**config.mk**
```make
export PLATFORM = ihp-sg13g2
export DESIGN_NAME = multicycle_control_unit
export DESIGN_NICKNAME = d
export VERILOG_FILES = /design/src/rtl/multicycle_control_unit.sv
export SDC_FILE = /design/constraint.sdc
export NUM_CORES = 1
export LEC_CHECK = 0
export BUFFER_PORTS_ARGS = -buffer_cell sg13g2_buf_1
export CORE_UTILIZATION = 38
export DETAILED_ROUTE_END_ITERATION = 10
export PLACE_DENSITY = 0.7
export SLEW_MARGIN = 20
export SYNTH_ARGS = -nofsm -noshare
export SYNTH_HDL_FRONTEND = slang
export SYNTH_SLANG_ARGS = --single-unit
```
**constraint.sdc**
```tcl
create_clock -name clk -period 0.86 [get_ports clk]
set_input_delay 0.129 -clock clk [delete_from_list [all_inputs] [get_ports clk]]
set_output_delay 0.129 -clock clk [all_outputs]
set_load 0.1 [all_outputs]
```
**src/rtl/multicycle_control_unit.sv**
```systemverilog
// multicycle_control_unit
// Sequencing controller for a multicycle datapath. An instruction is taken
// in IDLE through an instr_valid/instr_ready handshake. The opcode and type
// are latched, decoded, and then stepped through EXEC / MEM / WB / DISP /
// DONE as the instruction class requires. All outputs are decoded from the
// registered state and the latched instruction. No input reaches an output
// combinationally.
//
// Ports
//   clk, rst_n       clock (rising edge); asynchronous active-low reset
//   instr_valid      opcode/instr_type are valid
//   instr_ready      accept strobe, high only in IDLE
//   opcode           operation code (OPCODE_W bits)
//   instr_type       00 ALU, 01 load/store, 11 display, 10 reserved
//   disp_ack         display consumed; only looked at in DISP
//   mem_read_en      memory read (load in MEM, 10111 in DISP)
//   mem_write_en     memory write (store in MEM)
//   reg_write_en     register file write, one cycle in WB
//   alu_imm          ALU B operand is the immediate (EXEC only)
//   display          display request, held through DISP
//   data_to_reg      write-back source: 00 none, 01 mem, 10 ALU, 11 imm
//   pc_inc           one-cycle pulse in DONE
//   busy             high in every state except IDLE
//   illegal          one-cycle pulse in DECODE for an undecodable instruction
module multicycle_control_unit #(
    parameter int OPCODE_W = 5,
    parameter int MEM_LAT  = 2
) (
    input  logic                clk,
    input  logic                rst_n,
    input  logic                instr_valid,
    output logic                instr_ready,
    input  logic [OPCODE_W-1:0] opcode,
    input  logic [1:0]          instr_type,
    input  logic                disp_ack,
    output logic                mem_read_en,
    output logic                mem_write_en,
    output logic                reg_write_en,
    output logic                alu_imm,
    output logic                display,
    output logic [1:0]          data_to_reg,
    output logic                pc_inc,
    output logic                busy,
    output logic                illegal
);

    typedef enum logic [2:0] {
        S_IDLE, S_DECODE, S_EXEC, S_MEM, S_WB, S_DISP, S_DONE
    } state_t;

    typedef enum logic [2:0] {
        C_ILL, C_ALU, C_CMP, C_LOAD, C_LDI, C_STORE, C_DISP
    } cls_t;

    localparam logic [3:0] CNT_LOAD = 4'(MEM_LAT - 1);
    localparam logic [4:0] OP_DISP_MEM = 5'b10111;

    state_t              state_q, state_d;
    logic [OPCODE_W-1:0] op_q, op_d;
    logic [1:0]          type_q, type_d;
    logic [3:0]          cnt_q, cnt_d;
    cls_t                cls;
    logic [4:0]          lo;

    // Instruction class from the latched opcode/type. Any set bit above bit 4
    // makes the instruction illegal regardless of type.
    function automatic cls_t classify(input logic [OPCODE_W-1:0] op,
                                      input logic [1:0] ty);
        cls_t c;
        c = C_ILL;
        if ((op >> 5) == '0) begin
            case (ty)
                2'b00: begin
                    case (op[4:0])
                        5'b00011, 5'b00100, 5'b00101, 5'b00110,
                        5'b01000, 5'b01001, 5'b01010, 5'b01011,
                        5'b01100, 5'b01101, 5'b01110, 5'b01111: c = C_ALU;
                        5'b11001, 5'b00111, 5'b10000, 5'b10001,
                        5'b10010, 5'b10011:                      c = C_CMP;
                        default:                                 c = C_ILL;
                    endcase
                end
                2'b01: begin
                    case (op[4:0])
                        5'b00000: c = C_LOAD;
                        5'b00001: c = C_LDI;
                        5'b00010: c = C_STORE;
                        default:  c = C_ILL;
                    endcase
                end
                2'b11: begin
                    case (op[4:0])
                        5'b10101, 5'b10110, 5'b10111, 5'b11000: c = C_DISP;
                        default:                                c = C_ILL;
                    endcase
                end
                default: c = C_ILL;
            endcase
        end
        return c;
    endfunction

    function automatic logic uses_imm(input logic [4:0] op);
        case (op)
            5'b00100, 5'b00110, 5'b00111,
            5'b01111, 5'b10001, 5'b10011: return 1'b1;
            default:                      return 1'b0;
        endcase
    endfunction

    assign lo  = op_q[4:0];
    assign cls = classify(op_q, type_q);

    always_ff @(posedge clk or negedge rst_n) begin
        if (!rst_n) begin
            state_q <= S_IDLE;
            op_q    <= '0;
            type_q  <= '0;
            cnt_q   <= '0;
        end else begin
            state_q <= state_d;
            op_q    <= op_d;
            type_q  <= type_d;
            cnt_q   <= cnt_d;
        end
    end

    always_comb begin
        state_d = state_q;
        op_d    = op_q;
        type_d  = type_q;
        cnt_d   = cnt_q;
        case (state_q)
            S_IDLE: begin
                if (instr_valid) begin
                    op_d    = opcode;
                    type_d  = instr_type;
                    state_d = S_DECODE;
                end
            end
            S_DECODE: begin
                case (cls)
                    C_ALU, C_CMP, C_LOAD, C_STORE: state_d = S_EXEC;
                    C_LDI:                         state_d = S_WB;
                    C_DISP:                        state_d = S_DISP;
                    default:                       state_d = S_IDLE;
                endcase
            end
            S_EXEC: begin
                // Loads and stores spend EXEC on address generation.
                case (cls)
                    C_LOAD, C_STORE: begin
                        state_d = S_MEM;
                        cnt_d   = CNT_LOAD;
                    end
                    C_ALU:   state_d = S_WB;
                    default: state_d = S_DONE;
                endcase
            end
            S_MEM: begin
                if (cnt_q == 4'd0) begin
                    state_d = (cls == C_LOAD) ? S_WB : S_DONE;
                end else begin
                    cnt_d = cnt_q - 4'd1;
                end
            end
            S_WB:   state_d = S_DONE;
            S_DISP: if (disp_ack) state_d = S_DONE;
            S_DONE: state_d = S_IDLE;
            default: state_d = S_IDLE;
        endcase
    end

    always_comb begin
        instr_ready  = (state_q == S_IDLE);
        busy         = (state_q != S_IDLE);
        illegal      = (state_q == S_DECODE) && (cls == C_ILL);
        alu_imm      = (state_q == S_EXEC) && ((cls == C_ALU) || (cls == C_CMP))
                       && uses_imm(lo);
        mem_read_en  = ((state_q == S_MEM) && (cls == C_LOAD))
                       || ((state_q == S_DISP) && (lo == OP_DISP_MEM));
        mem_write_en = (state_q == S_MEM) && (cls == C_STORE);
        reg_write_en = (state_q == S_WB);
        display      = (state_q == S_DISP);
        pc_inc       = (state_q == S_DONE);
        data_to_reg  = 2'b00;
        if (state_q == S_WB) begin
            case (cls)
                C_LOAD:  data_to_reg = 2'b01;
                C_LDI:   data_to_reg = 2'b11;
                default: data_to_reg = 2'b10;
            endcase
        end
    end

endmodule

```
==> summary.md, run 1 <==
| Metric | Value |
|---|---|
| Status | complete, but fails checks |
| Failing checks | setup timing |
| Port bufs | 21 |
| Crit start category | register |
| Hold path start | opcode[3] |
| HP Class | in2reg |
| Row count | 18 |
| Initial DRC count | 79 |
| Ys flop type | dfrbpq_1 |
| Fmax achieved | 0.785 GHz |
| Worst vdd ir | 20200 uV |
| Setup WS post-layout | -414 ps |
| Cell type with the largest total area after synthesis | dfrbpq_1 |
| Clock Latency Late Sink | 170 ps |
| Final Hold Fails | 0 |
| Sequential Power Share | 0.287 |
| Reg2reg start | lo[0] |
| Crit. End Element | output pin |
| Total internal power | about 3.2 mW |
| Gr ovfl total | 0 |
| Distinct cells, synth | 36 |
| Leak | 130 nW |
| WL/cell | 22.2 um |
| Final ANT Viol Nets | 0 |
| Worst Clk Skew | 2.17 ps |
| Slowest CP cell | dfrbpq_2 |
| Mapped cell area | 1850 um2 |
| Critical path class | reg2out |
| Final period util | 1.48 |
| Yosys top cell area share | 0.372 |
| Crit. path cell count | 7 |
| Synth Area per Inst | 15.1 um2 |
| Final Setup Violations | 25 |
| Crit Path Max Fanout | 3 |
| Initial antenna violation count | 0 |
| Crit path arrival time | 1140 ps |
| YS warnings | 1 |
| Clock power frac | 0.037 |
| Count leader, synth | dfrbpq_1 |
| Max-fanout violation count | 0 |
| RD Place Congestion | 0.534 |
| Largest cells by area after synthesis | dfrbpq_1, mux2_1, o21ai_1, a21oi_1, nand3_1 |
| Net switching power | 2.09 mW |
| Combinational group share of total power | 0.676 |
| Switching Share | 0.394 |
| Largest net degree at the start of global routing | 8 |
| Max Slew Vio Count | 0 |
| Sequential fraction of the synthesis area | 0.372 |
| Ant diodes | 0 |
| Yosys reg bits | 14 |
| Die width | roughly 100 um |
| CTS sink count | 14 |
| Die H | roughly 100 um |
| Crit-path leading delay family | buffers and inverters |
| Tmin final | 1270 ps |
| Final wirelength | 5080 um |
| CP cell instances | buf_1 > buf_1 > o21ai_1 > or2_1 > a21oi_2 > nor4_2 > buf_8 |
| Fin nets | between 200 and 250 |
| Hold-critical path depth | 2 |
| Initial Util | 0.392 |
| Final std cells w/o fill | about 230 |
| Critical path buffers and inverters | 3 |
| Top cell by count, worst path | buf_1 |
| Post-placement cell count | ~200 |
| Drt pass-1 iters | 4 |
| DIE AREA | approximately 11000 um2 |
| CTS tree | built |
| Rel. slew slack | 0.922 |
| Clk pin slew, worst setup/hold paths | 70 ps |
| Vias in the first global route | 1313 |
| CTS buffer count | 3 |
| Max Cap Viol | 0 |
| Via Count | about 1400 |
| RSZ-0062 raised after global routing | true |
| Share of layout cells above drive strength 1 | 0.349 |
| PD cells | 1680 nW/um2 |
| Num ports | 22 |
| Final core utilization | 0.669 |
| Vias per inst | between 5 and 6 |
| FF-to-FF path depth | 9 |
| CP peak stage delay | about 210 ps |
| Syn-to-layout area delta | 70.4% |
| Tap Cells | 0 |
| Core box area | ~4700 um2 |
| Htree depth | 1 |
| CTS root buf | buf_2 |
| Crit path required time | 730 ps |
| Overall Global Routing Usage | 0.0683 |
| Detailed Place HPWL | 3750 um |
| Worst-margin pin slew | 195 ps |
| Max clock buf depth | 2 |
| Cells after Synth | 122 |
| DRC | 0 |
| First-pass GRT wire length | a little over 8000 um |
| Setup crit start | lo[1] |
| Syn nets | 133 |
| Synth top cells by count | dfrbpq_1, o21ai_1, nor2_1 |
| Cts hold-fix bufs | 0 |
==> power by group through the flow <==
stage	registers [mW]	clock network (mW)	logic (mW)
floorplan	1.46	0	1.69
global placement	1.49	0	2.58
detailed placement	1.51	0	2.67
CTS	1.51	0.196	3.20
global route	1.55	0.215	3.86
finish	1.52	0.195	3.58
==> metrics by stage <==
stage          worst slack, ps  TNS (ps)  hold WS [ps]  power (mW)  area, um2
3_3_place_gp              -149     -1460           291        4.07       2600
6_report                  -414     -5840           134        5.29       3140
5_1_grt                   -493     -7660           118        5.62       3140
3_5_place_dp              -222     -2100           292        4.18       2600
2_1_floorplan             -620     -7240           226        3.15       1890
4_1_cts                   -373     -4800           131        4.91       3000
==> placed cells by master (no fill, tap or decap), types with 7 or more instances in the layout <==
cell,n
buf_1,75
buf_2,19
buf_8,13
o21ai_1,12
nand3_1,9
dfrbpq_2,8
nor2_1,7
==> path summary, 6_finish.rpt <==
check	slack, ps	endpoint
worst max-delay path	-410	illegal
worst min-delay path	130	lo[3]
worst max register to register	-280	cnt_q[1]
worst min register to register	320	cnt_q[3]
max in group asynchronous	490	cnt_q[0]
min in group asynchronous	340	lo[4]
==> worst reg2reg max path: stages, from the launching register on <==
cell and delay, ps:
dfrbpq_2 220, buf_8 80, nor3_2 90, buf_1 90
and3_2 140, buf_1 70, buf_2 70, a21oi_2 60
a21o_1 110, a21o_1 110
==> layer usage <==
metal | up-vias | global-route usage | wire (um)
Metal2 | 620 | 0.199 | 2870
Metal4 | 0 | 0 | 276
Metal1 | 668 | - | -
Metal3 | 63 | 0.0892 | 1930
Metal5 | - | 0 | 0
==> final cells by class <==
type	instances	area, um2
inverter	5	36.3
fill	220	1560
multi-input combinational	97	1110
sequential	14	700
timing repair buffer	110	1270
clock buffer	3	27.2
==> cells by family (layout without fill, tap and decap cells) <==
logic type,Yosys count,after routing,share of synthesized area
compound gates,29,29,0.161
xor+xnor,1,1,0.00787
buf+inv,11,118,0.0678
flops,14,14,0.372
mux,7,7,0.0698
simple gates,60,60,0.322
==> state kept, by name, summed over array words and instances, names as in the netlist <==
name     cells
lo           5
cnt_q        4
state_q      3
type_q       2
==> timing repair <==
action                                  4_1_cts  5_1_grt
endpoints found under the setup margin       25       25
pin swaps                                    25       15
resized for setup                            33       19
setup buffers                                27       13
Power figures use the tool's default switching activity.
==> run 2: changes to the inputs <==
==> constraint.sdc (replaced) <==
create_clock -name clk -period 0.86 [get_ports clk]
set_input_delay 0.129 -clock clk [delete_from_list [all_inputs] [get_ports clk]]
set_output_delay 0.129 -clock clk [all_outputs]
set_load 0.01 [all_outputs]
==> summary.md, run 2 (synthesis gave the netlist of run 1 again) <==
| Metric | Value |
|---|---|
| Worst vdd ir | between 10000 and 15000 uV |
| Fin nets | 221 |
| Die H | 105 um |
| CTS tree | built |
| PD cells | 1510 nW/um2 |
| Clock Latency Late Sink | 180 ps |
| Vias per inst | 5.53 |
| Final std cells w/o fill | 209 |
| Core box area | 4700 um2 |
| Crit path arrival time | 1060 ps |
| Post-placement cell count | 192 |
| Max Cap Viol | 0 |
| Leak | 144 nW |
| Metal3 wire length | 1670 um |
| Cts hold-fix bufs | 0 |
| Initial Util | 0.392 |
| Final Hold Fails | 0 |
| Rel. slew slack | 0.941 |
| FF-to-FF path depth | 8 |
| Detailed Place HPWL | 3510 um |
| Fmax achieved | 0.841 GHz |
| RD Place Congestion | 0.487 |
| Hold Path End | lo[4] |
| Max Slew Vio Count | 0 |
| Worst Clk Skew | 1.61 ps |
| Reg2reg end | state_q[1] |
| DIE AREA | between 10000 and 15000 um2 |
| Crit Path Max Fanout | 4 |
| Max reg flops | 5 |
| Initial DRC count | 77 |
| Gr ovfl total | 0 |
| Htree depth | 1 |
| CTS sink count | 14 |
| RSZ-0062 raised after global routing | true |
| HP Class | in2reg |
| Final Setup Violations | 24 |
| Max-fanout violation count | 0 |
| Share of layout cells above drive strength 1 | 0.325 |
| WL Metal2 | around 2600 um |
| Largest net degree at the start of global routing | 9 |
| Row count | 18 |
| WL/cell | around 21 um |
| Max clock buf depth | 2 |
| Crit. End Element | output pin |
| Initial antenna violation count | 0 |
| Overall Global Routing Usage | 0.0584 |
| Most common cell after layout, fill and taps aside | buf_1 |
| Fin Setup TNS | -4170 ps |
| First-pass GRT wire length | around 7200 um |
| Hold path start | opcode[4] |
| Setup WS post-layout | -330 ps |
| Vias in the first global route | roughly 1200 |
| Tap Cells | 0 |
| Via Count | approximately 1200 |
| DRC | 0 |
| Reg-to-reg slack, setup | -230 ps |
| Worst-margin pin slew | 149 ps |
| Final period util | 1.38 |
| Most frequent cells in the layout | buf_1, buf_2, o21ai_1 |
| Metal4 WL post-DR | about 78 um |
| Port bufs | 21 |
| Tmin final | approximately 1200 ps |
| CTS buffer count | 3 |
| Num ports | 22 |
| Crit start category | register |
| Clk pin slew, worst setup/hold paths | about 80 ps |
| Final wirelength | 4310 um |
| Crit path required time | 730 ps |
| Reg2reg start | lo[0] |
| Hold-critical path depth | 2 |
| CTS root buf | buf_2 |
| Die width | 105 um |
| Critical path class | reg2out |
| Ant diodes | 0 |
| Syn-to-layout area delta | 43.3% |
| Final core utilization | 0.562 |
| Final ANT Viol Nets | 0 |
| Drt pass-1 iters | 4 |
| Failing checks | setup timing |
| Status | complete, but fails checks |
==> run 2: critical path, stage by stage, from the launching register on <==
cell      delay (ps)
dfrbpq_2         210
and2_1            80
o21ai_1          100
nand3_1          120
and2_1           110
nor4_2           140
buf_2            120
==> run 2: per-layer routing <==
layer | share of wire | global-route usage | vias up
Metal1 | - | - | 621
Metal2 | 0.59 | 0.157 | 514
Metal3 | 0.39 | 0.0858 | 21
Metal4 | 0.018 | 0 | 0
Metal5 | 0 | 0 | -
==> run 2: per-stage QoR <==
step	total power, mW	worst slack (ps)	area (um2)	hold slack (ps)
2_1_floorplan	2.63	-48.3	1860	226
3_3_place_gp	3.28	-126	2340	288
3_5_place_dp	3.36	-166	2340	309
4_1_cts	3.84	-324	2550	122
5_1_grt	4.31	-438	2640	108
6_report	4.00	-330	2640	127
==> run 2: timing repair <==
item,in CTS,in global routing
setup buffers,10,7
setup endpoints to repair,21,25
resized for setup,28,18
pin swaps,13,17
==> run 2: worst max path at each step <==
stage | start | to | slack (ps) | cells after the start
after global placement | lo[4] | state_q[1] | -130 | 6
after CTS | lo[2] | illegal | -320 | 6
after global routing | lo[0] | illegal | -440 | 6
after floorplan | lo[0] | illegal | -50 | 6
after detailed placement | lo[2] | illegal | -170 | 7
final | lo[0] | illegal | -330 | 6
==> run 2: final cells by class <==
type | instances | area, um2
Clock buffer | 4 | 34.5
Fill cell | 268 | 2060
Inverter | 5 | 30.8
Multi-Input combinational cell | 97 | 1100
Sequential cell | 14 | 700
Timing Repair Buffer | 89 | 773
==> run 2: power by group <==
group | total [mW] | internal, mW | switching (mW)
clock network | 0.214 | 0.0832 | 0.130
logic | 2.33 | 1.22 | 1.11
registers | 1.46 | 1.29 | 0.167
total | 4.00 | 2.60 | 1.40
==> run 3: changes to the inputs <==
--- a/config.mk
+++ b/config.mk
@@ -6,9 +6,10 @@
 export NUM_CORES = 1
 export LEC_CHECK = 0
 export BUFFER_PORTS_ARGS = -buffer_cell sg13g2_buf_1
-export CORE_UTILIZATION = 38
+export CORE_UTILIZATION = 45
 export DETAILED_ROUTE_END_ITERATION = 10
-export PLACE_DENSITY = 0.7
+export PLACE_DENSITY = 0.8
+export SKIP_CTS_REPAIR_TIMING = 1
 export SLEW_MARGIN = 20
 export SYNTH_ARGS = -nofsm -noshare
 export SYNTH_HDL_FRONTEND = slang
==> summary.md, run 3 (synthesis gave the netlist of run 1 again) <==
| Metric | Value |
|---|---|
| DIE AREA | 9810 um2 |
| Num ports | 22 |
| Max Slew Vio Count | 0 |
| Die width | 99.0 um |
| Total power | 4.19 mW |
| Max reg flops | 5 |
| Share of layout cells above drive strength 1 | 0.352 |
| Drt pass-1 iters | 4 |
| Failing checks | setup timing |
| Clk pin slew, worst setup/hold paths | approximately 80 ps |
| Max-fanout violation count | 0 |
| Critical path class | reg2out |
| Vias in the first global route | 1071 |
| Syn-to-layout area delta | 49.1% |
| Post-place setup slack | -174 ps |
| Setup crit start | lo[3] |
| Final wirelength | 4720 um |
| Setup crit end | illegal |
| Row count | 16 |
| Largest net degree at the start of global routing | 9 |
| Crit start category | register |
| Vias per inst | 5.76 |
| HP Class | in2reg |
| Worst Clk Skew | 4.24 ps |
| Storage element area | 699 um2 |
| Most common cell after layout, fill and taps aside | buf_1 |
| Initial Util | 0.482 |
| CTS tree | built |
| Tap Cells | 0 |
| Reg-to-reg slack, setup | -260 ps |
| Leak | 90.0 nW |
| Fill cell count | 173 |
| Rel. slew slack | 0.914 |
| Placed instance area | approximately 2400 um2 |
| Core box area | around 3800 um2 |
| Crit. End Element | output pin |
| Port bufs | 21 |
| First-pass GRT wire length | just over 6000 um |
| Crit path arrival time | 1130 ps |
| Crit path required time | between 700 and 800 ps |
| Final ANT Viol Nets | 0 |
| Detailed Place HPWL | 3300 um |
| Finished layout cell area | 2750 um2 |
| Initial antenna violation count | 0 |
| Reg2reg start | lo[0] |
| CTS root buf | buf_2 |
| Gr ovfl total | 0 |
| CTS buffer count | 3 |
| Tmin final | 1250 ps |
| Ant diodes | 0 |
| Max clock buf depth | 2 |
| Via Count | 1244 |
| RSZ-0062 raised after global routing | true |
| CTS sink count | 14 |
| Fmax achieved | 0.797 GHz |
| Fin nets | 228 |
| Initial DRC count | 123 |
| Worst vdd ir | 13900 uV |
| PD cells | about 1500 nW/um2 |
| Status | complete, but fails checks |
| Fin Setup TNS | -3870 ps |
| Setup WS post-layout | -395 ps |
| Reg2reg end | state_q[0] |
| Die H | slightly below 100 um |
| Worst-margin pin slew | 215 ps |
| Crit Path Max Fanout | 5 |
| Clock Latency Late Sink | 180 ps |
| Most frequent cells in the layout | buf_1, buf_2, o21ai_1 |
| Final Hold Fails | 0 |
| Multi-input gate area | 1130 um2 |
| WL/cell | 21.8 um |
| FF-to-FF path depth | 9 |
| Max Cap Viol | 0 |
| Final period util | 1.46 |
| Htree depth | 1 |
| RD Place Congestion | ~0.49 |
| Final Setup Violations | 25 |
| Overall Global Routing Usage | 0.0566 |
| DRC | 0 |
==> run 3: cell count changes in the layout (fill, tap and decap cells not counted), sizes merged <==
cell  change
buf       +7
==> run 3: critical path, cell delays in order (launching register included) <==
cell and delay [ps]:
dfrbpq_2 220, buf_2 100, nor2_1 60, o21ai_1 50
nand3_1 140, and2_1 120, nor4_2 140, buf_2 120
==> run 3: how the worst min path moves through the flow <==
stage	from	to	slack [ps]	cells past startpoint
after floorplan	rst_n	cnt_q[0]	230	0
after global placement	cnt_q[3]	cnt_q[3]	290	1
after detailed placement	cnt_q[3]	cnt_q[3]	300	1
after CTS	opcode[4]	lo[4]	130	2
after global routing	opcode[4]	lo[4]	120	2
final	opcode[4]	lo[4]	130	2
==> run 3: layout make-up <==
cell class / count / share of cell area
clock buffers: 4 / 0.0125
inverters: 5 / 0.0106
multi-input cells: 97 / 0.410
flip-flops and latches: 14 / 0.254
repair buffers: 96 / 0.313
==> run 3: power breakdown <==
group	total (mW)	internal, mW	switching, mW
clock	0.217	0.0833	0.133
combinational	2.52	1.29	1.22
sequential	1.45	1.29	0.162
==> run 3: metal layers <==
layer,track usage,routed length [um],vias up
Metal3,0.0828,1760,64
Metal1,-,-,634
Metal5,0,0,-
Metal4,0,348,0
Metal2,0.153,2610,546
==> run 3: stage by stage <==
stage	cells	hold WS [ps]	utilization
global placement	192	289	0.614
CTS	196	126	0.623
detailed placement	192	295	0.614
floorplan	122	226	-
finish	216	128	0.718
global route	216	116	0.718
